This design was run with modified .lib files in place of the original ASAP7 PDK's. Gate delays, capacitances and power were changed (see the excerpt below), so these are not the results of the original ASAP7. The PDK's .lef, .gds and wire RC files are unchanged.

[config.mk]
export PLATFORM = asap7
export DESIGN_NAME = countdown_timer_bcd_flat
export DESIGN_NICKNAME = d
export VERILOG_FILES = /design/src/rtl/countdown_timer_bcd_pkg.sv /design/src/rtl/countdown_timer_bcd_if.sv /design/src/rtl/bcd_down_counter.sv /design/src/rtl/countdown_timer_bcd.sv /design/src/flat_wrapper.sv
export SDC_FILE = /design/constraint.sdc
export NUM_CORES = 1
export LEC_CHECK = 0
export BC_NLDM_LIB_FILES = /design/modified/asap7sc7p5t_AO_RVT_FF_nldm_211120.lib /design/modified/asap7sc7p5t_INVBUF_RVT_FF_nldm_220122.lib /design/modified/asap7sc7p5t_OA_RVT_FF_nldm_211120.lib /design/modified/asap7sc7p5t_SIMPLE_RVT_FF_nldm_211120.lib /design/modified/asap7sc7p5t_SEQ_RVT_FF_nldm_220123.lib
export BUFFER_PORTS_ARGS = -buffer_cell BUFx2_ASAP7_75t_R
export CORE_ASPECT_RATIO = 0.5
export CORE_MARGIN = 1
export CORE_UTILIZATION = 50
export CORNER = BC
export CTS_CLUSTER_SIZE = 16
export DETAILED_ROUTE_END_ITERATION = 10
export GPL_TIMING_DRIVEN = 0
export HOLD_SLACK_MARGIN = 10.0
export PLACE_DENSITY = 0.8
export SYNTH_ARGS = -nofsm -noshare
export SYNTH_HDL_FRONTEND = slang
export SYNTH_HIERARCHICAL = 1
export SYNTH_MINIMUM_KEEP_SIZE = 0
export SYNTH_SLANG_ARGS = --single-unit
[constraint.sdc]
# times in ps, capacitances in fF
create_clock -name i_clk -period 470 [get_ports i_clk]
set_input_delay 23.5 -clock i_clk [delete_from_list [all_inputs] [get_ports i_clk]]
set_output_delay 23.5 -clock i_clk [all_outputs]
set_load 3 [all_outputs]
[src/rtl/countdown_timer_bcd_pkg.sv]
// Shared types, constants and helpers for the BCD countdown timer.
// Imported by the interface, the BCD counter and the timer top level.
package timer_pkg;

   localparam int BCD_W      = 4;
   localparam int MAX_DIGITS = 4;
   localparam int MAX_W      = BCD_W * MAX_DIGITS;

   typedef enum logic [1:0] {
      ST_IDLE  = 2'd0,
      ST_RUN   = 2'd1,
      ST_PAUSE = 2'd2,
      ST_DONE  = 2'd3
   } state_e;

   function automatic int calc_div(int clk_hz, int tick_hz);
      return clk_hz / tick_hz;
   endfunction

   function automatic logic [MAX_W-1:0] to_bcd(int value, int digits);
      logic [MAX_W-1:0] r_bcd;
      int               v;
      r_bcd = '0;
      v     = value;
      for (int i = 0; i < MAX_DIGITS; i++) begin
         if (i < digits) begin
            r_bcd[i*BCD_W +: BCD_W] = 4'(v % 10);
            v = v / 10;
         end
      end
      return r_bcd;
   endfunction

   // Out-of-range nibbles saturate to 9 so a bad preset still counts sensibly.
   function automatic logic [MAX_W-1:0] clamp_bcd(logic [MAX_W-1:0] value);
      logic [MAX_W-1:0] r_out;
      r_out = value;
      for (int i = 0; i < MAX_DIGITS; i++) begin
         if (value[i*BCD_W +: BCD_W] > 4'd9) r_out[i*BCD_W +: BCD_W] = 4'd9;
      end
      return r_out;
   endfunction

endpackage

[src/rtl/countdown_timer_bcd_if.sv]
// Control/status bundle between the responder FSM (master) and the
// countdown timer (slave); display and buzzer drivers tap the status side.
interface countdown_timer_bcd_if
   import timer_pkg::*;
#(
   parameter int DIGITS = 2
);
   logic                      start;
   logic                      pause;
   logic                      clear;
   logic                      load_en;
   logic [BCD_W*DIGITS-1:0]   load_val;
   logic [BCD_W*DIGITS-1:0]   count;
   logic                      tick;
   logic                      running;
   logic                      warn;
   logic                      expired;
   logic                      buzzer;
   logic                      led_over;

   modport master (
      output start, pause, clear, load_en, load_val,
      input  count, tick, running, warn, expired, buzzer, led_over
   );

   modport slave (
      input  start, pause, clear, load_en, load_val,
      output count, tick, running, warn, expired, buzzer, led_over
   );
endinterface

[src/rtl/bcd_down_counter.sv]
// Multi-digit BCD down counter with synchronous load; saturates at zero.
// o_next exposes the value the register takes on the coming edge.
module bcd_down_counter
   import timer_pkg::*;
#(
   parameter int                      DIGITS    = 2,
   parameter logic [BCD_W*DIGITS-1:0] RESET_VAL = '0
) (
   input  logic                      i_clk,
   input  logic                      i_rst_n,
   input  logic                      i_load,
   input  logic [BCD_W*DIGITS-1:0]   i_load_val,
   input  logic                      i_dec,
   output logic [BCD_W*DIGITS-1:0]   o_value,
   output logic [BCD_W*DIGITS-1:0]   o_next,
   output logic                      o_zero
);
   localparam int CW = BCD_W * DIGITS;

   logic [CW-1:0] r_value;
   logic [CW-1:0] w_dec_val;
   logic          w_borrow;

   // NOTE: defaults at the top of always_comb keep every path assigned, so no latch is inferred.
   always_comb begin
      w_dec_val = r_value;
      w_borrow  = 1'b1;
      for (int d = 0; d < DIGITS; d++) begin
         if (w_borrow) begin
            if (r_value[d*BCD_W +: BCD_W] == 4'd0) begin
               w_dec_val[d*BCD_W +: BCD_W] = 4'd9;
            end else begin
               w_dec_val[d*BCD_W +: BCD_W] = r_value[d*BCD_W +: BCD_W] - 4'd1;
               w_borrow                    = 1'b0;
            end
         end
      end
   end

   assign o_zero  = (r_value == '0);
   assign o_next  = i_load              ? i_load_val :
                    (i_dec && !o_zero)  ? w_dec_val  : r_value;
   assign o_value = r_value;

   // NOTE: registers take <= so every flop samples pre-edge values regardless of block order.
   always_ff @(posedge i_clk or negedge i_rst_n) begin
      if (!i_rst_n) r_value <= RESET_VAL;
      else          r_value <= o_next;
   end

endmodule

[src/rtl/countdown_timer_bcd.sv]
// Answer-window countdown timer: FSM, tick prescaler, alarm pulse timer and
// warn comparator around a BCD down counter. All outputs are registered.
module countdown_timer_bcd
   import timer_pkg::*;
#(
   parameter int CLK_HZ      = 50_000_000,
   parameter int TICK_HZ     = 1,
   parameter int DIGITS      = 2,
   parameter int START_VAL   = 30,
   parameter int WARN_VAL    = 5,
   parameter int ALARM_TICKS = 1
) (
   input logic                  i_clk,
   input logic                  i_rst_n,
   countdown_timer_bcd_if.slave bus
);
   localparam int CW  = BCD_W * DIGITS;
   localparam int DIV = calc_div(CLK_HZ, TICK_HZ);
   localparam int PW  = $clog2(DIV);
   localparam int AW  = $clog2(ALARM_TICKS + 1);

   localparam logic [CW-1:0] START_BCD  = CW'(to_bcd(START_VAL, DIGITS));
   localparam logic [CW-1:0] WARN_BCD   = CW'(to_bcd(WARN_VAL, DIGITS));
   localparam logic [CW-1:0] ONE_BCD    = CW'(1);
   localparam logic [PW-1:0] PRESC_LAST = PW'(DIV - 1);
   localparam logic [AW-1:0] ALARM_INIT = AW'(ALARM_TICKS);

   localparam logic [1:0] S_IDLE  = ST_IDLE;
   localparam logic [1:0] S_RUN   = ST_RUN;
   localparam logic [1:0] S_PAUSE = ST_PAUSE;
   localparam logic [1:0] S_DONE  = ST_DONE;

   logic [1:0]    r_state, w_state_nxt;
   logic [CW-1:0] r_preset, w_preset_nxt;
   logic [PW-1:0] r_presc, w_presc_nxt;
   logic [AW-1:0] r_alarm, w_alarm_nxt;
   logic          r_buzzer, w_buzzer_nxt;
   logic          r_tick, w_tick_nxt;
   logic          r_running, r_warn, r_expired;

   logic          w_load, w_dec, w_wrap, w_zero;
   logic [CW-1:0] w_load_val, w_load_clamped, w_count, w_count_nxt;

   assign w_wrap         = (r_presc == PRESC_LAST);
   assign w_load_clamped = CW'(clamp_bcd(MAX_W'(bus.load_val)));

   always_comb begin
      w_state_nxt  = r_state;
      w_preset_nxt = r_preset;
      w_presc_nxt  = r_presc;
      w_alarm_nxt  = r_alarm;
      w_buzzer_nxt = r_buzzer;
      w_tick_nxt   = 1'b0;
      w_load       = 1'b0;
      w_load_val   = r_preset;
      w_dec        = 1'b0;

      if (bus.clear) begin
         w_state_nxt  = S_IDLE;
         w_load       = 1'b1;
         w_presc_nxt  = '0;
         w_alarm_nxt  = '0;
         w_buzzer_nxt = 1'b0;
      end else if (bus.start) begin
         w_load      = 1'b1;
         w_presc_nxt = '0;
         if (r_preset == '0) begin
            w_state_nxt  = S_DONE;
            w_alarm_nxt  = ALARM_INIT;
            w_buzzer_nxt = 1'b1;
         end else begin
            w_state_nxt  = S_RUN;
            w_alarm_nxt  = '0;
            w_buzzer_nxt = 1'b0;
         end
      end else begin
         case (r_state)
            S_IDLE: begin
               if (bus.load_en) begin
                  w_preset_nxt = w_load_clamped;
                  w_load       = 1'b1;
                  w_load_val   = w_load_clamped;
               end
            end
            S_RUN: begin
               // The edge that samples pause neither advances the prescaler nor ticks.
               if (bus.pause) begin
                  w_state_nxt = S_PAUSE;
               end else if (w_wrap) begin
                  w_presc_nxt = '0;
                  w_tick_nxt  = 1'b1;
                  w_dec       = !w_zero;
                  if (w_count == ONE_BCD) begin
                     w_state_nxt  = S_DONE;
                     w_alarm_nxt  = ALARM_INIT;
                     w_buzzer_nxt = 1'b1;
                  end
               end else begin
                  w_presc_nxt = r_presc + PW'(1);
               end
            end
            S_PAUSE: begin
               if (!bus.pause) w_state_nxt = S_RUN;
            end
            S_DONE: begin
               if (bus.load_en) w_preset_nxt = w_load_clamped;
               if (w_wrap) begin
                  w_presc_nxt = '0;
                  w_tick_nxt  = 1'b1;
                  if (r_buzzer) begin
                     w_alarm_nxt = r_alarm - AW'(1);
                     if (r_alarm == AW'(1)) w_buzzer_nxt = 1'b0;
                  end
               end else begin
                  w_presc_nxt = r_presc + PW'(1);
               end
            end
            default: w_state_nxt = S_IDLE;
         endcase
      end
   end

   bcd_down_counter #(
      .DIGITS    (DIGITS),
      .RESET_VAL (START_BCD)
   ) u_counter (
      .i_clk      (i_clk),
      .i_rst_n    (i_rst_n),
      .i_load     (w_load),
      .i_load_val (w_load_val),
      .i_dec      (w_dec),
      .o_value    (w_count),
      .o_next     (w_count_nxt),
      .o_zero     (w_zero)
   );

   always_ff @(posedge i_clk or negedge i_rst_n) begin
      if (!i_rst_n) begin
         r_state   <= S_IDLE;
         r_preset  <= START_BCD;
         r_presc   <= '0;
         r_alarm   <= '0;
         r_buzzer  <= 1'b0;
         r_tick    <= 1'b0;
         r_running <= 1'b0;
         r_warn    <= 1'b0;
         r_expired <= 1'b0;
      end else begin
         r_state   <= w_state_nxt;
         r_preset  <= w_preset_nxt;
         r_presc   <= w_presc_nxt;
         r_alarm   <= w_alarm_nxt;
         r_buzzer  <= w_buzzer_nxt;
         r_tick    <= w_tick_nxt;
         r_running <= (w_state_nxt == S_RUN);
         r_expired <= (w_state_nxt == S_DONE);
         // BCD of equal width orders like the integer, so a plain compare works.
         r_warn    <= ((w_state_nxt == S_RUN) || (w_state_nxt == S_PAUSE)) &&
                      (w_count_nxt != '0) && (w_count_nxt <= WARN_BCD);
      end
   end

   assign bus.count    = w_count;
   assign bus.tick     = r_tick;
   assign bus.running  = r_running;
   assign bus.warn     = r_warn;
   assign bus.expired  = r_expired;
   assign bus.buzzer   = r_buzzer;
   assign bus.led_over = r_buzzer;

endmodule

[src/flat_wrapper.sv]
// flat-port wrapper written by rule: the top's interface ports become plain ports
module countdown_timer_bcd_flat import timer_pkg::*;
#(
   parameter int CLK_HZ      = 50_000_000,
   parameter int TICK_HZ     = 1,
   parameter int DIGITS      = 2,
   parameter int START_VAL   = 30,
   parameter int WARN_VAL    = 5,
   parameter int ALARM_TICKS = 1
)
  (i_clk, i_rst_n, bus_start, bus_pause, bus_clear, bus_load_en, bus_load_val, bus_count, bus_tick, bus_running, bus_warn, bus_expired, bus_buzzer, bus_led_over);
  countdown_timer_bcd_if #(.DIGITS(DIGITS)) bus_i ();
  input logic i_clk;
  input logic i_rst_n;
  input wire logic [$bits(bus_i.start)-1:0] bus_start;
  input wire logic [$bits(bus_i.pause)-1:0] bus_pause;
  input wire logic [$bits(bus_i.clear)-1:0] bus_clear;
  input wire logic [$bits(bus_i.load_en)-1:0] bus_load_en;
  input wire logic [$bits(bus_i.load_val)-1:0] bus_load_val;
  output wire logic [$bits(bus_i.count)-1:0] bus_count;
  output wire logic [$bits(bus_i.tick)-1:0] bus_tick;
  output wire logic [$bits(bus_i.running)-1:0] bus_running;
  output wire logic [$bits(bus_i.warn)-1:0] bus_warn;
  output wire logic [$bits(bus_i.expired)-1:0] bus_expired;
  output wire logic [$bits(bus_i.buzzer)-1:0] bus_buzzer;
  output wire logic [$bits(bus_i.led_over)-1:0] bus_led_over;
  assign bus_i.start = bus_start;
  assign bus_i.pause = bus_pause;
  assign bus_i.clear = bus_clear;
  assign bus_i.load_en = bus_load_en;
  assign bus_i.load_val = bus_load_val;
  assign bus_count = bus_i.count;
  assign bus_tick = bus_i.tick;
  assign bus_running = bus_i.running;
  assign bus_warn = bus_i.warn;
  assign bus_expired = bus_i.expired;
  assign bus_buzzer = bus_i.buzzer;
  assign bus_led_over = bus_i.led_over;
  countdown_timer_bcd #(.CLK_HZ(CLK_HZ), .TICK_HZ(TICK_HZ), .DIGITS(DIGITS), .START_VAL(START_VAL), .WARN_VAL(WARN_VAL), .ALARM_TICKS(ALARM_TICKS)) u_core (.i_clk(i_clk), .i_rst_n(i_rst_n), .bus(bus_i));
endmodule
[asap7_excerpts/config.mk]
# From asap7/config.mk (excerpt)
# A value set with ?= is a default, which the design's own settings replace.
export DONT_USE_CELLS          = *x1p*_ASAP7* *xp*_ASAP7*
export DONT_USE_CELLS          += SDF* ICG*
export IO_PLACER_H             ?= M4
export IO_PLACER_V             ?= M5
export MIN_ROUTING_LAYER       ?= M2
export MIN_CLK_ROUTING_LAYER   ?= M4
export MAX_ROUTING_LAYER       ?= M7
[asap7_excerpts/tech.lef]
# From asap7/lef/asap7_tech_1x_201209.lef (excerpt)
LAYER M1
  TYPE ROUTING ;
  DIRECTION VERTICAL ;
  PITCH 0.036 ;
  WIDTH 0.018 ;
END M1
LAYER M2
  TYPE ROUTING ;
  DIRECTION HORIZONTAL ;
  WIDTH 0.018 ;
  PITCH 0.045 0.036 ;
END M2
LAYER M3
  TYPE ROUTING ;
  DIRECTION VERTICAL ;
  PITCH 0.036 ;
  WIDTH 0.018 ;
END M3
LAYER M4
  TYPE ROUTING ;
  DIRECTION HORIZONTAL ;
  PITCH 0.048 ;
  WIDTH 0.024 ;
END M4
LAYER M5
  TYPE ROUTING ;
  DIRECTION VERTICAL ;
  PITCH 0.048 ;
  WIDTH 0.024 ;
END M5
LAYER M6
  TYPE ROUTING ;
  DIRECTION HORIZONTAL ;
  PITCH 0.064 ;
  WIDTH 0.032 ;
END M6
LAYER M7
  TYPE ROUTING ;
  DIRECTION VERTICAL ;
  PITCH 0.064 ;
  WIDTH 0.032 ;
  TYPE ROUTING ;
  DIRECTION VERTICAL ;
END M7
# From asap7/lef/asap7sc7p5t_28_R_1x_220121a.lef (excerpt)
SITE asap7sc7p5t
  CLASS CORE ;
  SIZE 0.054 BY 0.270 ;
END asap7sc7p5t
[asap7_excerpts/setRC.tcl]
# From asap7/setRC.tcl (excerpt)
# kohm/um and fF/um, for estimates until the routed wires are extracted.
set_layer_rc -layer M2 -resistance 4.62311E-02 -capacitance 1.84542E-01
set_layer_rc -layer M3 -resistance 3.63251E-02 -capacitance 1.53955E-01
set_layer_rc -layer M4 -resistance 2.03083E-02 -capacitance 1.89434E-01
set_layer_rc -layer M5 -resistance 1.93005E-02 -capacitance 1.71593E-01
set_layer_rc -layer M6 -resistance 1.18619E-02 -capacitance 1.76146E-01
set_layer_rc -layer M7 -resistance 1.25311E-02 -capacitance 1.47030E-01
set_wire_rc -signal -resistance 3.23151E-02 -capacitance 1.73323E-01
set_wire_rc -clock -resistance 5.13971E-02 -capacitance 1.44549E-01
[asap7_excerpts/modified/cells.lib]
/* modified .lib: these are not the original PDK's values */
/* Excerpt of the modified library that the flow read. Cells: for some kinds of gate, the type with
   the most total area after synthesis (run 1). It also covers part of the worst setup path after
   layout (run 1). Some of that path's arcs have their delay table, with only the index points near
   the path's slews and loads. Where several tables fit an arc's edges, the slowest sets its delay;
   tables that set no delay on this path are left out. Further tables are examples, with their first
   few index points only. Units and nominal conditions, the same in each file, are given once.
   Everything else is left out. */
/* /design/modified/asap7sc7p5t_AO_RVT_FF_nldm_211120.lib (modified) */
library (asap7sc7p5t_AO_RVT_FF_nldm_211120) {
  delay_model : table_lookup;
  capacitive_load_unit (1,ff);
  leakage_power_unit : "1pW";
  time_unit : "1ps";
  voltage_unit : "1V";
  input_threshold_pct_fall : 50;
  input_threshold_pct_rise : 50;
  nom_voltage : 0.77;
  output_threshold_pct_fall : 50;
  output_threshold_pct_rise : 50;
  slew_lower_threshold_pct_fall : 10;
  slew_lower_threshold_pct_rise : 10;
  slew_upper_threshold_pct_fall : 90;
  slew_upper_threshold_pct_rise : 90;
  lu_table_template (delay_template_7x7_x1) {
    variable_1 : input_net_transition;
    variable_2 : total_output_net_capacitance;
  }
  power_lut_template (power_template_7x7_x1) {
    variable_1 : input_transition_time;
    variable_2 : total_output_net_capacitance;
  }
  cell (AO21x1_ASAP7_75t_R) {
    area : 0.08748;
    leakage_power () {
      value : 55.7703;
    }
    pin (Y) {
      direction : output;
      function : "(A1 * A2) + (B)";
      internal_power () {
        related_pin : "B";
        when : "(!A1 * !A2)";
        rise_power (power_template_7x7_x1) {
          index_1 ("5, 10");
          index_2 ("0.72, 1.44");
          values ( \
            "0.140756, 0.147378", \
            "0.133998, 0.139447" \
          );
        }
      }
    }
    pin (A1) {
      direction : input;
      capacitance : 0.595208;
    }
    pin (A2) {
      direction : input;
      capacitance : 0.608806;
    }
    pin (B) {
      direction : input;
      capacitance : 0.609084;
    }
  }
  cell (AO221x2_ASAP7_75t_R) {
    area : 0.16038;
    pin (Y) {
      direction : output;
      function : "(A1 * A2) + (B1 * B2) + (C)";
      timing () {
        related_pin : "B2";
        timing_sense : positive_unate;
        timing_type : combinational;
        when : "(A1 * !A2 * B1 * !C)";
        cell_fall (delay_template_7x7_x1) {
          index_1 ("10, 20");
          index_2 ("1.44, 2.88");
          values ( \
            "16.7723, 18.7222", \
            "18.6382, 20.5834" \
          );
        }
      }
    }
    pin (A1) {
      direction : input;
      capacitance : 0.502986;
    }
    pin (A2) {
      direction : input;
      capacitance : 0.469852;
    }
    pin (B1) {
      direction : input;
      capacitance : 0.547804;
    }
    pin (B2) {
      direction : input;
      capacitance : 0.515646;
    }
    pin (C) {
      direction : input;
      capacitance : 0.512638;
    }
  }
}
/* /design/modified/asap7sc7p5t_INVBUF_RVT_FF_nldm_220122.lib (modified) */
library (asap7sc7p5t_INVBUF_RVT_FF_nldm_211120) {
  lu_table_template (delay_template_7x7_x1) {
    variable_1 : input_net_transition;
    variable_2 : total_output_net_capacitance;
  }
  cell (BUFx2_ASAP7_75t_R) {
    area : 0.0729;
    leakage_power () {
      value : 62.6246;
    }
    pin (Y) {
      direction : output;
      function : "A";
      timing () {
        related_pin : "A";
        timing_sense : positive_unate;
        timing_type : combinational;
        cell_rise (delay_template_7x7_x1) {
          index_1 ("5, 10, 20");
          index_2 ("1.44, 2.88");
          values ( \
            "10.7797, 12.7225", \
            "12.075, 14.0128", \
            "14.3705, 16.2962" \
          );
        }
      }
    }
    pin (A) {
      direction : input;
      capacitance : 0.727073;
    }
  }
  cell (INVx1_ASAP7_75t_R) {
    area : 0.04374;
    leakage_power () {
      value : 15.0035;
    }
    pin (Y) {
      direction : output;
      function : "!A";
      timing () {
        related_pin : "A";
        timing_sense : negative_unate;
        timing_type : combinational;
        cell_rise (delay_template_7x7_x1) {
          index_1 ("10, 20");
          index_2 ("0.72, 1.44, 2.88");
          values ( \
            "5.68724, 7.54427, 10.8259", \
            "7.47025, 9.93696, 13.8239" \
          );
        }
      }
    }
    pin (A) {
      direction : input;
      capacitance : 0.806785;
    }
  }
}
/* /design/modified/asap7sc7p5t_OA_RVT_FF_nldm_211120.lib (modified) */
library (asap7sc7p5t_OA_RVT_FF_nldm_211120) {
  lu_table_template (delay_template_7x7_x1) {
    variable_1 : input_net_transition;
    variable_2 : total_output_net_capacitance;
  }
  cell (OAI21x1_ASAP7_75t_R) {
    area : 0.11664;
    leakage_power () {
      value : 43.0401;
    }
    pin (Y) {
      direction : output;
      function : "(!A1 * !A2) + (!B)";
      timing () {
        related_pin : "A1";
        timing_sense : negative_unate;
        timing_type : combinational;
        cell_rise (delay_template_7x7_x1) {
          index_1 ("5, 10, 20");
          index_2 ("0.72, 1.44, 2.88");
          values ( \
            "6.48048, 8.10903, 11.2599", \
            "7.76009, 9.36309, 12.5236", \
            "9.89561, 11.8783, 15.2639" \
          );
        }
      }
    }
    pin (A1) {
      direction : input;
      capacitance : 1.38792;
    }
    pin (A2) {
      direction : input;
      capacitance : 1.20839;
    }
    pin (B) {
      direction : input;
      capacitance : 1.54436;
    }
  }
}
/* /design/modified/asap7sc7p5t_SIMPLE_RVT_FF_nldm_211120.lib (modified) */
library (asap7sc7p5t_SIMPLE_RVT_FF_nldm_250407) {
  lu_table_template (delay_template_7x7) {
    variable_1 : input_net_transition;
    variable_2 : total_output_net_capacitance;
  }
  power_lut_template (power_template_7x7) {
    variable_1 : input_transition_time;
    variable_2 : total_output_net_capacitance;
  }
  cell (AND3x1_ASAP7_75t_R) {
    area : 0.08748;
    cell_leakage_power : 29.017;
    leakage_power () {
      value : 29.017;
    }
    pin (Y) {
      direction : output;
      function : "(A * B * C)";
    }
    pin (A) {
      direction : input;
      capacitance : 0.777453;
    }
    pin (B) {
      direction : input;
      capacitance : 0.728812;
    }
    pin (C) {
      direction : input;
      capacitance : 0.768046;
    }
  }
  cell (AND4x1_ASAP7_75t_R) {
    area : 0.10206;
    pin (Y) {
      direction : output;
      function : "(A * B * C * D)";
      timing () {
        related_pin : "D";
        timing_sense : positive_unate;
        timing_type : combinational;
        cell_rise (delay_template_7x7) {
          index_1 ("5, 10");
          index_2 ("0.72, 1.44");
          values ( \
            "26.4951, 30.0462", \
            "27.2292, 30.7771" \
          );
        }
      }
    }
    pin (A) {
      direction : input;
      capacitance : 0.782532;
    }
    pin (B) {
      direction : input;
      capacitance : 0.730492;
    }
    pin (C) {
      direction : input;
      capacitance : 0.728412;
    }
    pin (D) {
      direction : input;
      capacitance : 0.749767;
    }
  }
  cell (MAJx2_ASAP7_75t_R) {
    area : 0.13122;
    cell_leakage_power : 80.7536;
    leakage_power () {
      value : 80.7536;
    }
    pin (Y) {
      direction : output;
      function : "(A * B) + (A * C) + (B * C)";
      timing () {
        related_pin : "A";
        timing_sense : positive_unate;
        timing_type : combinational;
        cell_rise (delay_template_7x7) {
          index_1 ("5, 10, 20");
          index_2 ("1.44, 2.88, 5.76");
          values ( \
            "18.7553, 21.657, 26.6209", \
            "20.3853, 23.2826, 28.2344", \
            "23.6098, 26.4984, 31.4387" \
          );
        }
      }
    }
    pin (A) {
      direction : input;
      capacitance : 0.864717;
    }
    pin (B) {
      direction : input;
      capacitance : 1.63842;
    }
    pin (C) {
      direction : input;
      capacitance : 1.41095;
    }
  }
  cell (NAND2x1_ASAP7_75t_R) {
    area : 0.08748;
    cell_leakage_power : 48.9253;
    leakage_power () {
      value : 48.9253;
    }
    pin (Y) {
      direction : output;
      function : "(!A) + (!B)";
    }
    pin (A) {
      direction : input;
      capacitance : 1.1653;
    }
    pin (B) {
      direction : input;
      capacitance : 1.16699;
    }
  }
  cell (NAND3x1_ASAP7_75t_R) {
    area : 0.16038;
    pin (Y) {
      direction : output;
      function : "(!A) + (!B) + (!C)";
      timing () {
        related_pin : "C";
        timing_sense : negative_unate;
        timing_type : combinational;
        cell_fall (delay_template_7x7) {
          index_1 ("20, 40, 80");
          index_2 ("0.72, 1.44, 2.88");
          values ( \
            "9.01863, 10.7595, 14.0215", \
            "10.1897, 12.2136, 15.8382", \
            "10.8608, 13.5207, 17.9877" \
          );
        }
      }
    }
    pin (A) {
      direction : input;
      capacitance : 1.53433;
    }
    pin (B) {
      direction : input;
      capacitance : 1.49252;
    }
    pin (C) {
      direction : input;
      capacitance : 1.44008;
    }
  }
  cell (NOR2x1_ASAP7_75t_R) {
    area : 0.08748;
    cell_leakage_power : 30.7348;
    leakage_power () {
      value : 30.7348;
    }
    pin (Y) {
      direction : output;
      function : "(!A * !B)";
      timing () {
        related_pin : "A";
        timing_sense : negative_unate;
        timing_type : combinational;
        cell_rise (delay_template_7x7) {
          index_1 ("20, 40, 80");
          index_2 ("0.72, 1.44");
          values ( \
            "6.58643, 8.18536", \
            "8.03808, 10.0055", \
            "9.72713, 12.3586" \
          );
        }
      }
      internal_power () {
        related_pin : "B";
        rise_power (power_template_7x7) {
          index_1 ("5, 10");
          index_2 ("0.72, 1.44");
          values ( \
            "0.81006, 0.828781", \
            "0.789246, 0.804771" \
          );
        }
      }
    }
    pin (A) {
      direction : input;
      capacitance : 1.51432;
    }
    pin (B) {
      direction : input;
      capacitance : 1.53482;
    }
  }
  cell (OR3x1_ASAP7_75t_R) {
    area : 0.08748;
    cell_leakage_power : 40.7718;
    leakage_power () {
      value : 40.7718;
    }
    pin (Y) {
      direction : output;
      function : "(A) + (B) + (C)";
    }
    pin (A) {
      direction : input;
      capacitance : 0.849804;
    }
    pin (B) {
      direction : input;
      capacitance : 0.797143;
    }
    pin (C) {
      direction : input;
      capacitance : 0.840148;
    }
  }
  cell (OR4x1_ASAP7_75t_R) {
    area : 0.10206;
    pin (Y) {
      direction : output;
      function : "(A) + (B) + (C) + (D)";
      timing () {
        related_pin : "A";
        timing_sense : positive_unate;
        timing_type : combinational;
        cell_fall (delay_template_7x7) {
          index_1 ("20, 40");
          index_2 ("5.76, 11.52, 23.04");
          values ( \
            "40.1194, 53.959, 80.356", \
            "45.1687, 59.03, 85.4504" \
          );
        }
      }
    }
    pin (A) {
      direction : input;
      capacitance : 0.854009;
    }
    pin (B) {
      direction : input;
      capacitance : 0.797739;
    }
    pin (C) {
      direction : input;
      capacitance : 0.796034;
    }
    pin (D) {
      direction : input;
      capacitance : 0.819576;
    }
  }
  cell (TIEHIx1_ASAP7_75t_R) {
    area : 0.04374;
    cell_leakage_power : 0.631338;
    leakage_power () {
      value : 0.631338;
    }
    pin (H) {
      direction : output;
      function : "1";
    }
  }
  cell (XOR2x2_ASAP7_75t_R) {
    area : 0.16038;
    cell_leakage_power : 102.518;
    leakage_power () {
      value : 102.518;
    }
    pin (Y) {
      direction : output;
      function : "(A * !B) + (!A * B)";
      timing () {
        related_pin : "A";
        timing_sense : non_unate;
        timing_type : combinational;
        cell_rise (delay_template_7x7) {
          index_1 ("5, 10");
          index_2 ("1.44, 2.88");
          values ( \
            "15.2561, 16.9635", \
            "16.2252, 17.9353" \
          );
        }
      }
    }
    pin (A) {
      direction : input;
      capacitance : 1.03566;
    }
    pin (B) {
      direction : input;
      capacitance : 1.12501;
    }
  }
}
/* /design/modified/asap7sc7p5t_SEQ_RVT_FF_nldm_220123.lib (modified) */
library (asap7sc7p5t_SEQ_RVT_FF_nldm_220123) {
  lu_table_template (delay_template_7x7) {
    variable_1 : input_net_transition;
    variable_2 : total_output_net_capacitance;
  }
  power_lut_template (passive_power_template_7x1) {
    variable_1 : input_transition_time;
  }
  cell (DFFASRHQNx1_ASAP7_75t_R) {
    area : 0.37908;
    leakage_power () {
      value : 97.2422;
    }
    pin (QN) {
      direction : output;
      function : "IQN";
      timing () {
        related_pin : "CLK";
        timing_sense : non_unate;
        timing_type : rising_edge;
        cell_fall (delay_template_7x7) {
          index_1 ("5, 10, 20");
          index_2 ("2.88, 5.76");
          values ( \
            "40.2107, 48.4953", \
            "41.5333, 49.8154", \
            "43.9452, 52.2278" \
          );
        }
      }
    }
    pin (CLK) {
      direction : input;
      capacitance : 0.523278;
      internal_power () {
        when : "(!D * !RESETN * !SETN * !QN)";
        rise_power (passive_power_template_7x1) {
          index_1 ("5, 10");
          values ( \
            "0.652275, 0.642837" \
          );
        }
      }
    }
    pin (D) {
      direction : input;
      capacitance : 0.648366;
    }
    pin (RESETN) {
      direction : input;
      capacitance : 0.835025;
    }
    pin (SETN) {
      direction : input;
      capacitance : 1.21104;
    }
    ff (IQN,IQNN) {
      clear : "!SETN";
      clocked_on : "CLK";
      next_state : "!D";
      preset : "!RESETN";
    }
  }
}
Results with the modified .lib:
### After elaboration in Yosys (flattened, before gate mapping)

Index checks and enable logic that the tools add are counted.

| operators by class | value |
|---|---|
| add/subtract/negate cells | 4 |
| $lt $le $gt $ge | 3 |
| eq/ne operators | 13 |
| muxes and demuxes | 54 |
| bitwise operators | 2 |
| reduce and logical (&&, ||, !) cells | 17 |

Operators by type and width:

| cell | number |
|---|---|
| 2-to-1 mux 26 bit | 4 |
| case mux 26 bit (2 select lines) | 1 |
| 2-to-1 mux 8 bit | 6 |
| 2-to-1 mux 1 bit | 27 |
| adder 26 x 1 -> 26 bit (second input constant) | 1 |
| equality test 26 bit (second input constant) | 1 |
| 2-to-1 mux 4 bit | 5 |
| logical NOT 8 bit | 2 |
| inequality test 4 x 3 -> 1 bit (second input constant) | 4 |
| 2-to-1 mux 2 bit | 7 |
| equality test 2 bit (second input constant) | 4 |
| equality test 8 x 1 -> 1 bit (second input constant) | 1 |
| > comparator 4 bit (second input constant) | 2 |
| <= comparator 8 x 3 -> 1 bit (second input constant) | 1 |
| logical NOT 4 bit | 2 |
| nonzero test 8 bit | 1 |
| subtractor 4 x 1 -> 4 bit (second input constant) | 2 |
| case mux 1 bit (2 select lines) | 3 |
| AND reduction 6 bit | 1 |
| AND reduction 5 bit | 1 |
| equality test 2 x 1 -> 1 bit (second input constant) | 2 |
| inequality test 4 bit (second input constant) | 1 |
| case mux 2 bit (2 select lines) | 1 |
| nonzero test 4 bit | 1 |
| 9 further kinds | 12 |

| word-level totals | value |
|---|---|
| register bits after elaboration | 50 |
| input port bits | 14 |
| logic and storage cells | 103 |

### Depth between registers and ports, before layout

Gate-level depths: netlist (run 1).

| logic depth | value |
|---|---|
| word-level depth | 13 |
| mapped depth | 11 |
| mapped depth without buffers | 11 |

### Cells and area by module

The synthesis (run 1) kept the hierarchy.

Modules (own cells, without submodules):

| module | times used | cells an instance | area an instance (µm²) | sequential area each (µm²) |
|---|---|---|---|---|
| countdown_timer_bcd | 1 | 260 | 36.100 | 15.921 |
| bcd_down_counter | 1 | 61 | 8.588 | 3.033 |

### Worst setup path after synthesis (run 1)

Ideal clock, no wire load.

| path | value |
|---|---|
| path type | register to register |
| start | register u_core.r_presc[0] |
| end | register u_core.r_warn, in the netlist u_core/bus.warn |
| data arrival time | 326.2 ps |
| data required time | 457.0 ps |
| setup slack | 130.8 ps |
| cell stages (with the launch flop) | 12 |
| buffers on the path | 0 |
| period minus slack after synthesis | 339.2 ps |
| cells stage by stage | DFFASRHQNx1 -> OR4x1 -> NOR2x1 -> AND4x1 -> AND3x1 -> AND3x1 -> AND5x2 -> NAND3x1 -> AO221x2 -> OR5x1 -> INVx1 -> AND4x1 |

| on the way | value |
|---|---|
| cells in the longest elaborated chain, start to end | 12 |

Ends and longest elaborated chain:

| what | line | source |
|---|---|---|
| start, declared | countdown_timer_bcd.sv:35 | `logic [PW-1:0] r_presc, w_presc_nxt;` |
| start signal, assigned | countdown_timer_bcd.sv:151 | `r_presc <= w_presc_nxt;` |
| equality test 26 bit * | countdown_timer_bcd.sv:44 | `assign w_wrap = (r_presc == PRESC_LAST);` |
| 2-to-1 mux 1 bit * | countdown_timer_bcd.sv:89 | `end else if (w_wrap) begin` |
| 2-to-1 mux 1 bit * | countdown_timer_bcd.sv:87 | `if (bus.pause) begin` |
| 2-to-1 mux 1 bit * | countdown_timer_bcd.sv:77 | `case (r_state)` |
| 2-to-1 mux 1 bit * | countdown_timer_bcd.sv:64 | `end else if (bus.start) begin` |
| 2-to-1 mux 1 bit * | countdown_timer_bcd.sv:58 | `if (bus.clear) begin` |
| via u_core.w_dec | countdown_timer_bcd.sv:41 | `logic w_load, w_dec, w_wrap, w_zero;` |
| logical AND 1 bit * | bcd_down_counter.sv:42 | `(i_dec && !o_zero) ? w_dec_val : r_value;` |
| 2-to-1 mux 8 bit * | bcd_down_counter.sv:42 |  |
| 2-to-1 mux 8 bit * | bcd_down_counter.sv:41 | `assign o_next = i_load ? i_load_val :` |
| via u_core.w_count_nxt[6] | countdown_timer_bcd.sv:42 | `logic [CW-1:0] w_load_val, w_load_clamped, w_count, w_count_nxt;` |
| branches (longest 2 deep; another with <= comparator 8 x 3 -> 1 bit) | -- |  |
| logical AND 1 bit * | countdown_timer_bcd.sv:159 | `(w_count_nxt != '0) && (w_count_nxt <= WARN_BCD);` |
| end signal, assigned | countdown_timer_bcd.sv:158 | `r_warn <= ((w_state_nxt == S_RUN) \|\| (w_state_nxt == S_PAUSE)) &&` |
| end, declared | countdown_timer_bcd.sv:39 | `logic r_running, r_warn, r_expired;` |

Mark *: on every way through the listed nets, which the timed path passes.
A chain may end at the register's enable or synchronous reset.

### Worst setup path in the final report (run 1)

Ends and elaborated chain as after synthesis.

### Use of the excerpt's cells after synthesis (run 1)

Cells by type:

| library cell | number | area (µm²) |
|---|---|---|
| DFFASRHQNx1 | 50 | 18.954 |
| NOR2x1 | 29 | 2.537 |
| AO21x1 | 25 | 2.187 |
| AND3x1 | 22 | 1.925 |
| OAI21x1 | 13 | 1.516 |
| INVx1 | 33 | 1.443 |
| NAND2x1 | 13 | 1.137 |
| OR3x1 | 13 | 1.137 |
| XOR2x2 | 7 | 1.123 |
| AND4x1 | 8 | 0.816 |
| BUFx2 | 11 | 0.802 |
| OR4x1 | 7 | 0.714 |
| NAND3x1 | 3 | 0.481 |
| MAJx2 | 2 | 0.262 |
| AO221x2 | 1 | 0.160 |
| TIEHIx1 | 2 | 0.087 |
| other types (23) | 82 | 9.404 |
| all cells | 321 | 44.688 |

### Cell delays on the worst setup path of the routed design (run 1)

Extracted parasitics: loads include the wires, and delays are computed at the effective capacitance, not at the whole load.

| launch | value |
|---|---|
| path type | register to register |
| clock arrival at the launching flip-flop | 36.7 ps |

Arcs:

| library cell | pins | edge in and out | wire delay to the input (ps) | slew at the input (ps) | load (fF) | cell delay (ps) | arrival at the output (ps) |
|---|---|---|---|---|---|---|---|
| DFFASRHQNx1 | CLK to QN | rise to fall | 0.0 | 17.0 | 4.37 | 47.4 | 84.0 |
| OR4x1 | A to Y | fall to fall | 0.3 | 30.8 | 7.19 | 45.6 | 130.0 |
| NOR2x1 | A to Y | fall to rise | 1.2 | 43.1 | 0.98 | 8.9 | 140.1 |
| AND4x1 | D to Y | rise to rise | 0.1 | 9.9 | 0.94 | 28.3 | 168.4 |
| AND3x1 | A to Y | rise to rise | 0.1 | 14.8 | 2.40 | 29.4 | 197.9 |
| AND3x1 | A to Y | rise to rise | 0.5 | 23.6 | 5.50 | 42.5 | 240.9 |
| AND5x2 | B to Y | rise to rise | 0.9 | 46.4 | 8.44 | 53.4 | 295.2 |
| NAND3x1 | C to Y | rise to fall | 1.9 | 43.5 | 0.59 | 9.9 | 307.0 |
| AO221x2 | B2 to Y | fall to fall | 0.0 | 11.0 | 1.72 | 17.3 | 324.3 |
| OR5x1 | C to Y | fall to fall | 0.2 | 7.5 | 0.94 | 30.5 | 355.0 |
| INVx1 | A to Y | fall to rise | 0.0 | 12.1 | 1.02 | 6.8 | 361.9 |
| AND4x1 | D to Y | rise to rise | 0.1 | 8.3 | 0.72 | 27.0 | 389.0 |

| at the end point | value |
|---|---|
| data arrival time | 389.0 ps |
| data required time | 496.6 ps |
| setup slack | 107.6 ps |

Results with the modified .lib:
==> impl_metrics.tcl, run 1 <==
set metrics [dict create \
    totalWireLength_um 759 \
    core_um2 86.4 \
    synth-seq-area-share_pct 42.4 \
    syn_to_final_growth_pct 15.2 \
    start_util_pct 51.7 \
    ys_types 39 \
    skew_ps 2.66 \
    yosys.area.top_type "DFFASRHQNx1" \
    path_class "reg -> reg" \
    period_share_pct 77.1 \
    routabilityCongestion 0.507 \
    ff2ff_path_depth 11 \
    worst_pin_slew_ps 149 \
    grt.overflow.total 0 \
    wl_m2_um 296 \
    setup_tns_ps 0 \
    cts_resized 0 \
    vias 3183 \
    crit_path_end_kind "register" \
    cts_buffer_depth 2 \
    die-area_um2 133 \
    dp_hpwl_um 567 \
    worstPathCellList "OR4x1, NOR2x1, AND4x1, AND3x1, AND3x1, AND5x2, NAND3x1, AO221x2, OR5x1, INVx1, AND4x1" \
    holdPathStages 3 \
    hp-class "in -> reg" \
    maxCapViolCount 0 \
    grt_setup_unrepaired "false" \
    peakVddDrop_mv 2.40 \
    num_rows 24 \
    h-tree-depth 2 \
    clkSlewWorstSetupHoldPaths_ps 17 \
    wl_m3_um 375 \
    slew-limit-headroom_pct 53.3 \
    die_x_um 15.4 \
    first_iter_violations 44 \
    cp_slowest_cell "AND5x2" \
    drv_slew 0 \
    grt_pass1_wl_um 1260 \
    wl_per_cell_um 1.65 \
    clock_sinks 50 \
    ys_warn_count 34 \
    period_needed_ps 362 \
    worst_slack_ps 108 \
    cts_setup_buffers 0 \
    portBuffers 27 \
    fmax_mhz 2760 \
    grt_max_degree 51 \
    yosysTopAreaCellShare_pct 42.4 \
    cts_made_buffers 5 \
    powerDensity_nw_per_um2 9920 \
    run_status "complete, no violations" \
    hold_viol 0 \
    power_leakage_nw 14.0 \
    cts_tree "done" \
    vias_per_cell 6.92 \
    synth.avg_cell_area_um2 0.139 \
    async_reset_ff_share_pct 100 \
    fin_nets 425 \
    synthFlopType "DFFASRHQNx1" \
    final_util_pct 59.5 \
    drt_first_pass_iters 3 \
    postRouteAntennaNets 0 \
    crit_path_max_incr_delay_ps 53 \
    drt_drc_violations_left 0 \
    dr_wl_m4_um 59 \
    die_h_um 8.69 \
    critPathLaunchType "register" \
    synthTopCellsByArea "DFFASRHQNx1 42%, NOR2x1 5.7%, AO21x1 4.9%" \
    placed_area_um2 50.2 \
    final_area_um2 51.5 \
    drive_gt1_share_pct 31.3 \
    cts-root-buf "BUFx4" \
    insertion_delay_ps 38 \
    num_antenna_cells 0 \
    grt_usage_pct 7.22 \
    total_power_mw 0.510 \
    syn_area_um2 44.7 \
    ios 28 \
    arrival_ps 389 \
    required_ps 497 \
    synth-seq-cells 50 \
    first_global_vias 2922 \
    dp_worst_setup_slack_ps 113 \
    path_max_fanout 7 \
    finalSetupViolCount 0 \
    syn_inst 321 \
]
[report_power, final]
group          switching (mW)  leakage [nW]  total (mW)  internal, mW
Sequential             0.0189          2.69       0.258         0.239
Combinational          0.0665          11.0       0.147        0.0808
Clock                  0.0535         0.359       0.105        0.0514
Total                   0.139          14.0       0.510         0.372
[cell families (layout without fill, tap and decap cells)]
logic type	Yosys count	count (layout)	synth area share (%)
compound gates	69	69	17.3
xor+xnor	9	9	3.23
fa+ha+maj	2	2	0.587
buf+inv	49	92	6.20
flops	50	50	42.4
other cells	2	50	0.196
simple gates	140	140	30.1
[layer usage]
layer	part of all wire, %	vias up	global-route usage, %
M7	0	-	0
M5	3.6	0	2.39
M1	-	1231	-
M3	49	159	14.2
M2	39	1765	16.6
M4	7.8	28	2.14
M6	0	0	0
[synthesized netlist by cell type (2+ instances only)]
cell and number:
OA21x2 9, BUFx2 11, BUFx3 2, DFFASRHQNx1 50, MAJx2 2, AND4x1 8
AND5x1 2, INVx1 33, OR2x2 8, OAI21x1 13, AND3x1 22, AND2x2 19
OA31x2 3, OR4x2 6, XOR2x2 7, OR3x4 2, AO21x1 25, TIEHIx1 2
OR4x1 7, NOR2x1 29, OR3x1 13, OA211x2 5, XNOR2x2 2, AOI21x1 10
OR5x1 2, NAND3x1 3, BUFx6f 2, NAND2x1 13
[final timing paths]
path | startpoint | end | slack, ps
hold reg to reg | u_core/r_presc[24] | u_core/r_presc[24] | 37
min in group asynchronous | i_rst_n | u_core/u_counter/o_value[6] | 13
setup reg to reg | u_core/r_presc[0] | u_core/bus.warn | 108
setup / recovery | u_core/r_presc[0] | u_core/bus.warn | 108
hold / removal | bus_load_val[6] | u_core/r_preset[6] | 11
max in group asynchronous | i_rst_n | u_core/r_preset[5] | 405
[worst max-delay path: cells and delay by family, from the launching register on]
| family | cells | cell delay [ps] |
|---|---|---|
| flops | 1 | 47 |
| buf+inv | 1 | 7 |
| compound gates | 1 | 17 |
| simple gates | 9 | 275 |
[repair_timing]
action	4_1_cts	5_1_grt
endpoints found under the hold margin	7	2
endpoints found under the setup margin	0	0
hold buffers	6	2
[state kept, by name (all words and copies together), names as in the netlist]
name / flops
u_core/bus.tick: 1
u_core/u_counter/o_value: 8
u_core/bus.buzzer: 1
u_core/bus.running: 1
u_core/r_preset: 8
u_core/r_alarm: 1
u_core/bus.expired: 1
u_core/r_state: 2
u_core/bus.warn: 1
u_core/r_presc: 26
[cell type report]
cell class | count | area, um^2
Fill cell | 485 | 35.0
Multi-Input combinational cell | 220 | 22.9
Sequential cell | 50 | 19.0
Timing Repair Buffer | 35 | 2.55
Tie cell | 50 | 2.19
Inverter | 34 | 1.50
Tap cell | 48 | 1.40
Buffer | 15 | 1.27
Clock buffer | 7 | 0.656
Clock inverter | 1 | 0.0729
[cells in the final DEF (no fill, tap or decap), types with 8 or more instances in the layout]
cell type    synthesis  final
OR3x1               13     13
INVx1               33     33
AND2x2              19     19
NOR2x1              29     29
DFFASRHQNx1         50     50
OA21x2               9      9
AND4x1               8      8
AND3x1              22     22
AO21x1              25     25
OR2x2                8      8
AOI21x1             10     10
BUFx2               11     48
TIEHIx1              2     50
OAI21x1             13     13
NAND2x1             13     13
[through the flow]
stage / hold WS (ps) / std cells
floorplan: 1.32 / 369
global placement: 36.3 / 444
detailed placement: 36.4 / 444
CTS: 10.1 / 458
global route: 10.2 / 460
finish: 11.1 / 460
(Power assumes the default switching activity.)
==> run 2, diff against run 1 <==
Settings changed: PLACE_DENSITY 0.8 to 0.83.
Clock period 470 ps to 300 ps, I/O delays scaled along.
Results with the modified .lib:
==> impl_metrics.tcl, run 2 (synthesis gave the netlist of run 1 again) <==
set metrics [dict create \
    worstPathCellList "INVx1, AND4x1, AND5x1, AND3x2, AND3x4, AND5x2, NAND3x1, OA221x2, OR5x1, INVx1, AND4x1" \
    cts-root-buf "BUFx4" \
    postRouteAntennaNets 0 \
    final_util_pct 61.6 \
    crit_path_end_kind "register" \
    top_register "u_core/r_presc" \
    drv_slew 0 \
    finalSetupViolCount 1 \
    layout.cells.non_filler 480 \
    insertion_delay_ps 38 \
    clock_power_share_pct 20.4 \
    run_status "complete, but fails checks" \
    grt_usage_pct 7.74 \
    cts_made_buffers 5 \
    start_util_pct 51.7 \
    multi_input_area_um2 23.0 \
    most-common-layout-cells "55 x BUFx2, 50 x DFFASRHQNx1, 50 x TIEHIx1" \
    first_global_vias 3049 \
    worst_slack_ps -18.8 \
    internal_power_mw 0.584 \
    path_max_fanout 6 \
    total_power_mw 0.808 \
    violations "negative setup slack" \
    seqPwrFrac_pct 50.1 \
    fin_nets 445 \
    grt_setup_unrepaired "true" \
    drt_drc_violations_left 0 \
    grt.overflow.total 0 \
    period_needed_ps 319 \
    h-tree-depth 2 \
    critPathTopFamily "simple AND/OR/NAND/NOR gates" \
    pwr-share-comb_pct 29.6 \
    num_antenna_cells 0 \
    cp_slowest_cell "AND5x2" \
    required_ps 326 \
    peakVddDrop_mv 4.17 \
    fillers 460 \
    path_class "reg -> reg" \
    power.switching_mw 0.224 \
    die_x_um 15.4 \
    vias 3310 \
    powerDensity_nw_per_um2 15200 \
    first_iter_violations 85 \
    placed_area_um2 50.3 \
    grt_pass1_wl_um 1360 \
    switching_share_pct 27.8 \
    slew-limit-headroom_pct 53.4 \
    dp_worst_setup_slack_ps -43.6 \
    hp-class "in -> reg" \
    hold_viol 0 \
    portBuffers 27 \
    arrival_ps 344 \
    skew_ps 2.86 \
    critPathLaunchType "register" \
    dp.cells 444 \
    largest_reg_flops 26 \
    clock_sinks 50 \
    power_leakage_nw 15.6 \
    core_um2 86.4 \
    gr-usage-m3_pct 16.0 \
    drt_first_pass_iters 4 \
    final_common_cell "BUFx2" \
    cts_tree "done" \
    die_h_um 8.69 \
    dp_hpwl_um 578 \
    routabilityCongestion 0.501 \
    wl_per_cell_um 1.69 \
    clkSlewWorstSetupHoldPaths_ps 19 \
    worst_pin_slew_ps 149 \
    grt_max_degree 51 \
    m4_usage_pct 2.41 \
    crit_buf_inv 2 \
    die-area_um2 133 \
    fmax_mhz 3140 \
    setup_tns_ps -18.8 \
    syn_to_final_growth_pct 19.2 \
    maxCapViolCount 0 \
    final_area_um2 53.3 \
    regArea_um2 19.0 \
    num_rows 24 \
    vias_per_cell 6.90 \
    ios 28 \
    period_share_pct 106 \
    drive_gt1_share_pct 35.4 \
    totalWireLength_um 812 \
    cts_buffer_depth 2 \
    use_m2_pct 17.2 \
    crit_path_max_incr_delay_ps 45 \
    busiest_layer "M2" \
    fin_hold_ws_ps 12.0 \
]
[run 2: cell types whose count changed in the layout (fill, tap and decap cells not counted)]
cell / change
BUFx3: +12
BUFx2: +7
AND3x1: -3
AND3x2: +2
AND3x4: +1
INVx3: +1
OR4x1: -1
OR4x2: +1
[run 2: power groups by stage]
| stage | Combinational (mW) | Sequential (mW) | Clock, mW |
|---|---|---|---|
| floorplan | 0.184 | 0.411 | 0 |
| global placement | 0.226 | 0.414 | 0 |
| detailed placement | 0.228 | 0.414 | 0 |
| CTS | 0.239 | 0.405 | 0.166 |
| global route | 0.248 | 0.406 | 0.173 |
| finish | 0.239 | 0.405 | 0.165 |
[run 2: path summary, 6_finish.rpt]
| check | start | endpoint | slack [ps] | cells after the start |
|---|---|---|---|---|
| hold reg to reg | u_core/r_presc[24] | u_core/r_presc[24] | 42 | 2 |
| max in group asynchronous | i_rst_n | u_core/r_preset[4] | 235 | 2 |
| setup reg to reg | u_core/r_presc[25] | u_core/bus.warn | -19 | 11 |
| min in group asynchronous | i_rst_n | u_core/u_counter/o_value[7] | 15 | 2 |
| setup / recovery | u_core/r_presc[25] | u_core/bus.warn | -19 | 11 |
| hold / removal | bus_load_val[1] | u_core/r_preset[1] | 12 | 4 |
[run 2: timing repair]
| item | 4_1_cts | 5_1_grt |
|---|---|---|
| gates resized for setup | 2 | 0 |
| hold endpoints to repair | 27 | 0 |
| pin swaps | 7 | 3 |
| setup buffers | 10 | 2 |
| endpoints found under the setup margin | 1 | 1 |
| hold buffers | 16 | 0 |
| cloned | 0 | 0 |
[run 2: worst min-delay path, cell delays in order]
cell	delay, ps
BUFx2	9
BUFx2	11
AND2x2	16
AO21x1	10
[run 2: layer usage]
layer | vias to the layer above | routed length (um)
M2 | 1859 | 298
M6 | 0 | 0
M3 | 151 | 423
M4 | 29 | 67
M1 | 1271 | -
M5 | 0 | 24
M7 | - | 0
[run 2: area by class of cell]
type,count,area share [%]
Buffer,15,2.38
Clock buffer,6,1.09
Clock inverter,2,0.274
Inverter,34,2.82
Multi-Input combinational cell,220,43.3
Sequential cell,50,35.6
Tap cell,48,2.63
Tie cell,50,4.11
Timing Repair Buffer,55,7.86
==> run 3, diff against run 2 <==
Settings changed: SYNTH_HIERARCHICAL 1 to not set, SYNTH_MINIMUM_KEEP_SIZE 0 to not set.
Results with the modified .lib:
==> impl_metrics.tcl, run 3 <==
set metrics [dict create \
    worst_pin_slew_ps 161 \
    synthFlopType "DFFASRHQNx1" \
    pwr-share-comb_pct 28.0 \
    first_global_vias 3105 \
    seqPwrFrac_pct 52.5 \
    critPathLaunchType "register" \
    final_common_cell "BUFx2" \
    die-area_um2 133 \
    synth-seq-area-share_pct 42.7 \
    dp.cells 455 \
    power_leakage_nw 15.8 \
    wl_per_cell_um 1.70 \
    routabilityCongestion 0.509 \
    yosys-top-cells-count "50 x DFFASRHQNx1, 48 x INVx1, 28 x AO21x1" \
    final_area_um2 53.2 \
    maxCapViolCount 0 \
    yosysTopAreaCellShare_pct 42.7 \
    hp-class "in -> reg" \
    rr_startpoint "u_core.r_presc[13]" \
    cp_slowest_cell "DFFASRHQNx1" \
    vias 3424 \
    top_register "u_core.r_presc" \
    total_power_mw 0.808 \
    cp-startpoint "u_core.r_presc[13]" \
    clkSlewWorstSetupHoldPaths_ps 19 \
    clock_power_share_pct 19.6 \
    worstPathCellList "OR4x1, OR5x1, OR4x1, BUFx6f, BUFx3, OR4x1, XNOR2x2, AOI21x1, AND4x1, AND4x2" \
    ys_warn_count 1 \
    r2r_setup_slack_ps 6 \
    crit_top_cell "OR4x1" \
    worst_slack_ps 6.47 \
    cts-root-buf "BUFx4" \
    arrival_ps 319 \
    num_rows 24 \
    grt_usage_pct 7.99 \
    num_antenna_cells 0 \
    insertion_delay_ps 38 \
    peakVddDrop_mv 3.68 \
    core_um2 86.1 \
    die_x_um 15.3 \
    die_h_um 8.67 \
    switching_share_pct 27.2 \
    most-common-layout-cells "54 x BUFx2, 50 x DFFASRHQNx1, 50 x TIEHIx1" \
    ff2ff_path_depth 10 \
    ys_types 30 \
    cts_made_buffers 5 \
    clock_sinks 50 \
    drive_gt1_share_pct 32.7 \
    placed_area_um2 50.0 \
    crit_path_end "u_core.bus.warn" \
    internal_power_mw 0.589 \
    drt_first_pass_iters 3 \
    period_needed_ps 294 \
    synth.avg_cell_area_um2 0.134 \
    drv_slew 0 \
    finalSetupViolCount 0 \
    rr_endpoint "u_core.bus.warn" \
    layout.cells.non_filler 494 \
    fin_nets 459 \
    path_class "reg -> reg" \
    yosys.area.top_type "DFFASRHQNx1" \
    first_iter_violations 108 \
    fillers 453 \
    cts_tree "done" \
    hold_viol 0 \
    slew-limit-headroom_pct 49.6 \
    synthTopCellsByArea "DFFASRHQNx1 43%, AO21x1 5.5%, INVx1 4.7%" \
    dp_worst_setup_slack_ps -11.9 \
    ios 28 \
    top_layer "M5" \
    power.switching_mw 0.220 \
    async_reset_ff_share_pct 100 \
    portBuffers 27 \
    path_max_fanout 8 \
    totalWireLength_um 842 \
    cts_buffer_depth 2 \
    fmax_mhz 3410 \
    wl_m3_um 409 \
    start_util_pct 51.6 \
    dr_wl_m4_um 90 \
    syn_to_final_growth_pct 19.6 \
    grt.overflow.total 0 \
    grt_max_degree 51 \
    dp_hpwl_um 598 \
    grt_setup_unrepaired "false" \
    syn_inst 331 \
    largest_reg_flops 26 \
    run_status "complete, no violations" \
    required_ps 326 \
    skew_ps 3.13 \
    period_share_pct 97.8 \
    grt_pass1_wl_um 1380 \
    postRouteAntennaNets 0 \
    h-tree-depth 2 \
    synth-seq-cells 50 \
    vias_per_cell 6.93 \
    post-synth-top-count-cell "DFFASRHQNx1" \
    syn_area_um2 44.4 \
    crit_path_end_kind "register" \
    crit_path_max_incr_delay_ps 45 \
    drt_drc_violations_left 0 \
    wl_m2_um 316 \
    powerDensity_nw_per_um2 15200 \
]
run 3: timing repair:
action	in CTS	in global routing
pin swaps	1	6
setup buffers	6	9
hold buffers	16	0
resized for setup	0	1
hold endpoints to repair	21	0
endpoints found under the setup margin	2	2
run 3: logic make-up (layout without fill, tap and decap cells):
family | Yosys count | after routing | share of synthesized area [%]
AOI/OAI and AO/OA | 78 | 78 | 18.8
adders and majority gates | 1 | 1 | 0.295
xor gates and xnor gates | 12 | 12 | 4.33
other | 1 | 50 | 0.0984
buffers and inverters | 60 | 126 | 6.86
DFF | 50 | 50 | 42.7
and+or+nand+nor | 129 | 129 | 27.0
run 3: how the worst min path moves through the flow:
stage	start	endpoint	slack [ps]	depth (start not counted)
floorplan	i_rst_n	u_core.r_preset[4]	-7	0
global placement	bus_load_val[7]	u_core.r_preset[7]	31	2
detailed placement	bus_load_val[7]	u_core.r_preset[7]	31	2
CTS	bus_load_val[5]	u_core.r_preset[5]	10	5
global route	bus_load_val[5]	u_core.r_preset[5]	12	5
finish	bus_load_val[5]	u_core.r_preset[5]	11	5
run 3: worst max-delay path: cells and delay by family (launching register included):
family | cells | cell delay, ps
AOI/OAI and AO/OA | 1 | 7
DFF | 1 | 45
buffers and inverters | 2 | 29
and+or+nand+nor | 6 | 185
xor gates and xnor gates | 1 | 13
run 3: area by class of cell:
class                   instances  area [um^2]  share of cell area [%]
plain buffers                  12        0.948                    1.78
clock buffers                   5        0.510                   0.960
clock inverters                 3        0.190                   0.357
inverters                      48         2.10                    3.95
multi-input cells             220         22.4                    42.2
flip-flops and latches         50         19.0                    35.7
well taps                      48         1.40                    2.63
tie cells                      50         2.19                    4.11
repair buffers                 58         4.45                    8.37
run 3: power groups by stage:
stage | clock, mW | sequential [mW] | combinational (mW)
final | 0.158 | 0.424 | 0.226
after global routing | 0.166 | 0.426 | 0.235
after CTS | 0.159 | 0.424 | 0.226
after detailed placement | 0 | 0.440 | 0.197
after global placement | 0 | 0.440 | 0.195
after floorplan | 0 | 0.436 | 0.155
run 3: per-layer routing:
metal	up-vias	GRT usage [%]
M5	0	2.21
M2	1858	18.7
M3	226	15.7
M7	-	0
M4	29	2.32
M1	1311	-
M6	0	0
run 3: metrics by stage:
stage                     TNS (ps)  hold WS (ps)  util [%]
after detailed placement     -23.2          30.9      58.0
after global routing             0          11.6      61.8
final                            0          11.0      61.8
after floorplan                  0         -7.18         -
after CTS                        0          10.4      60.8
after global placement       -20.5          30.6      58.0
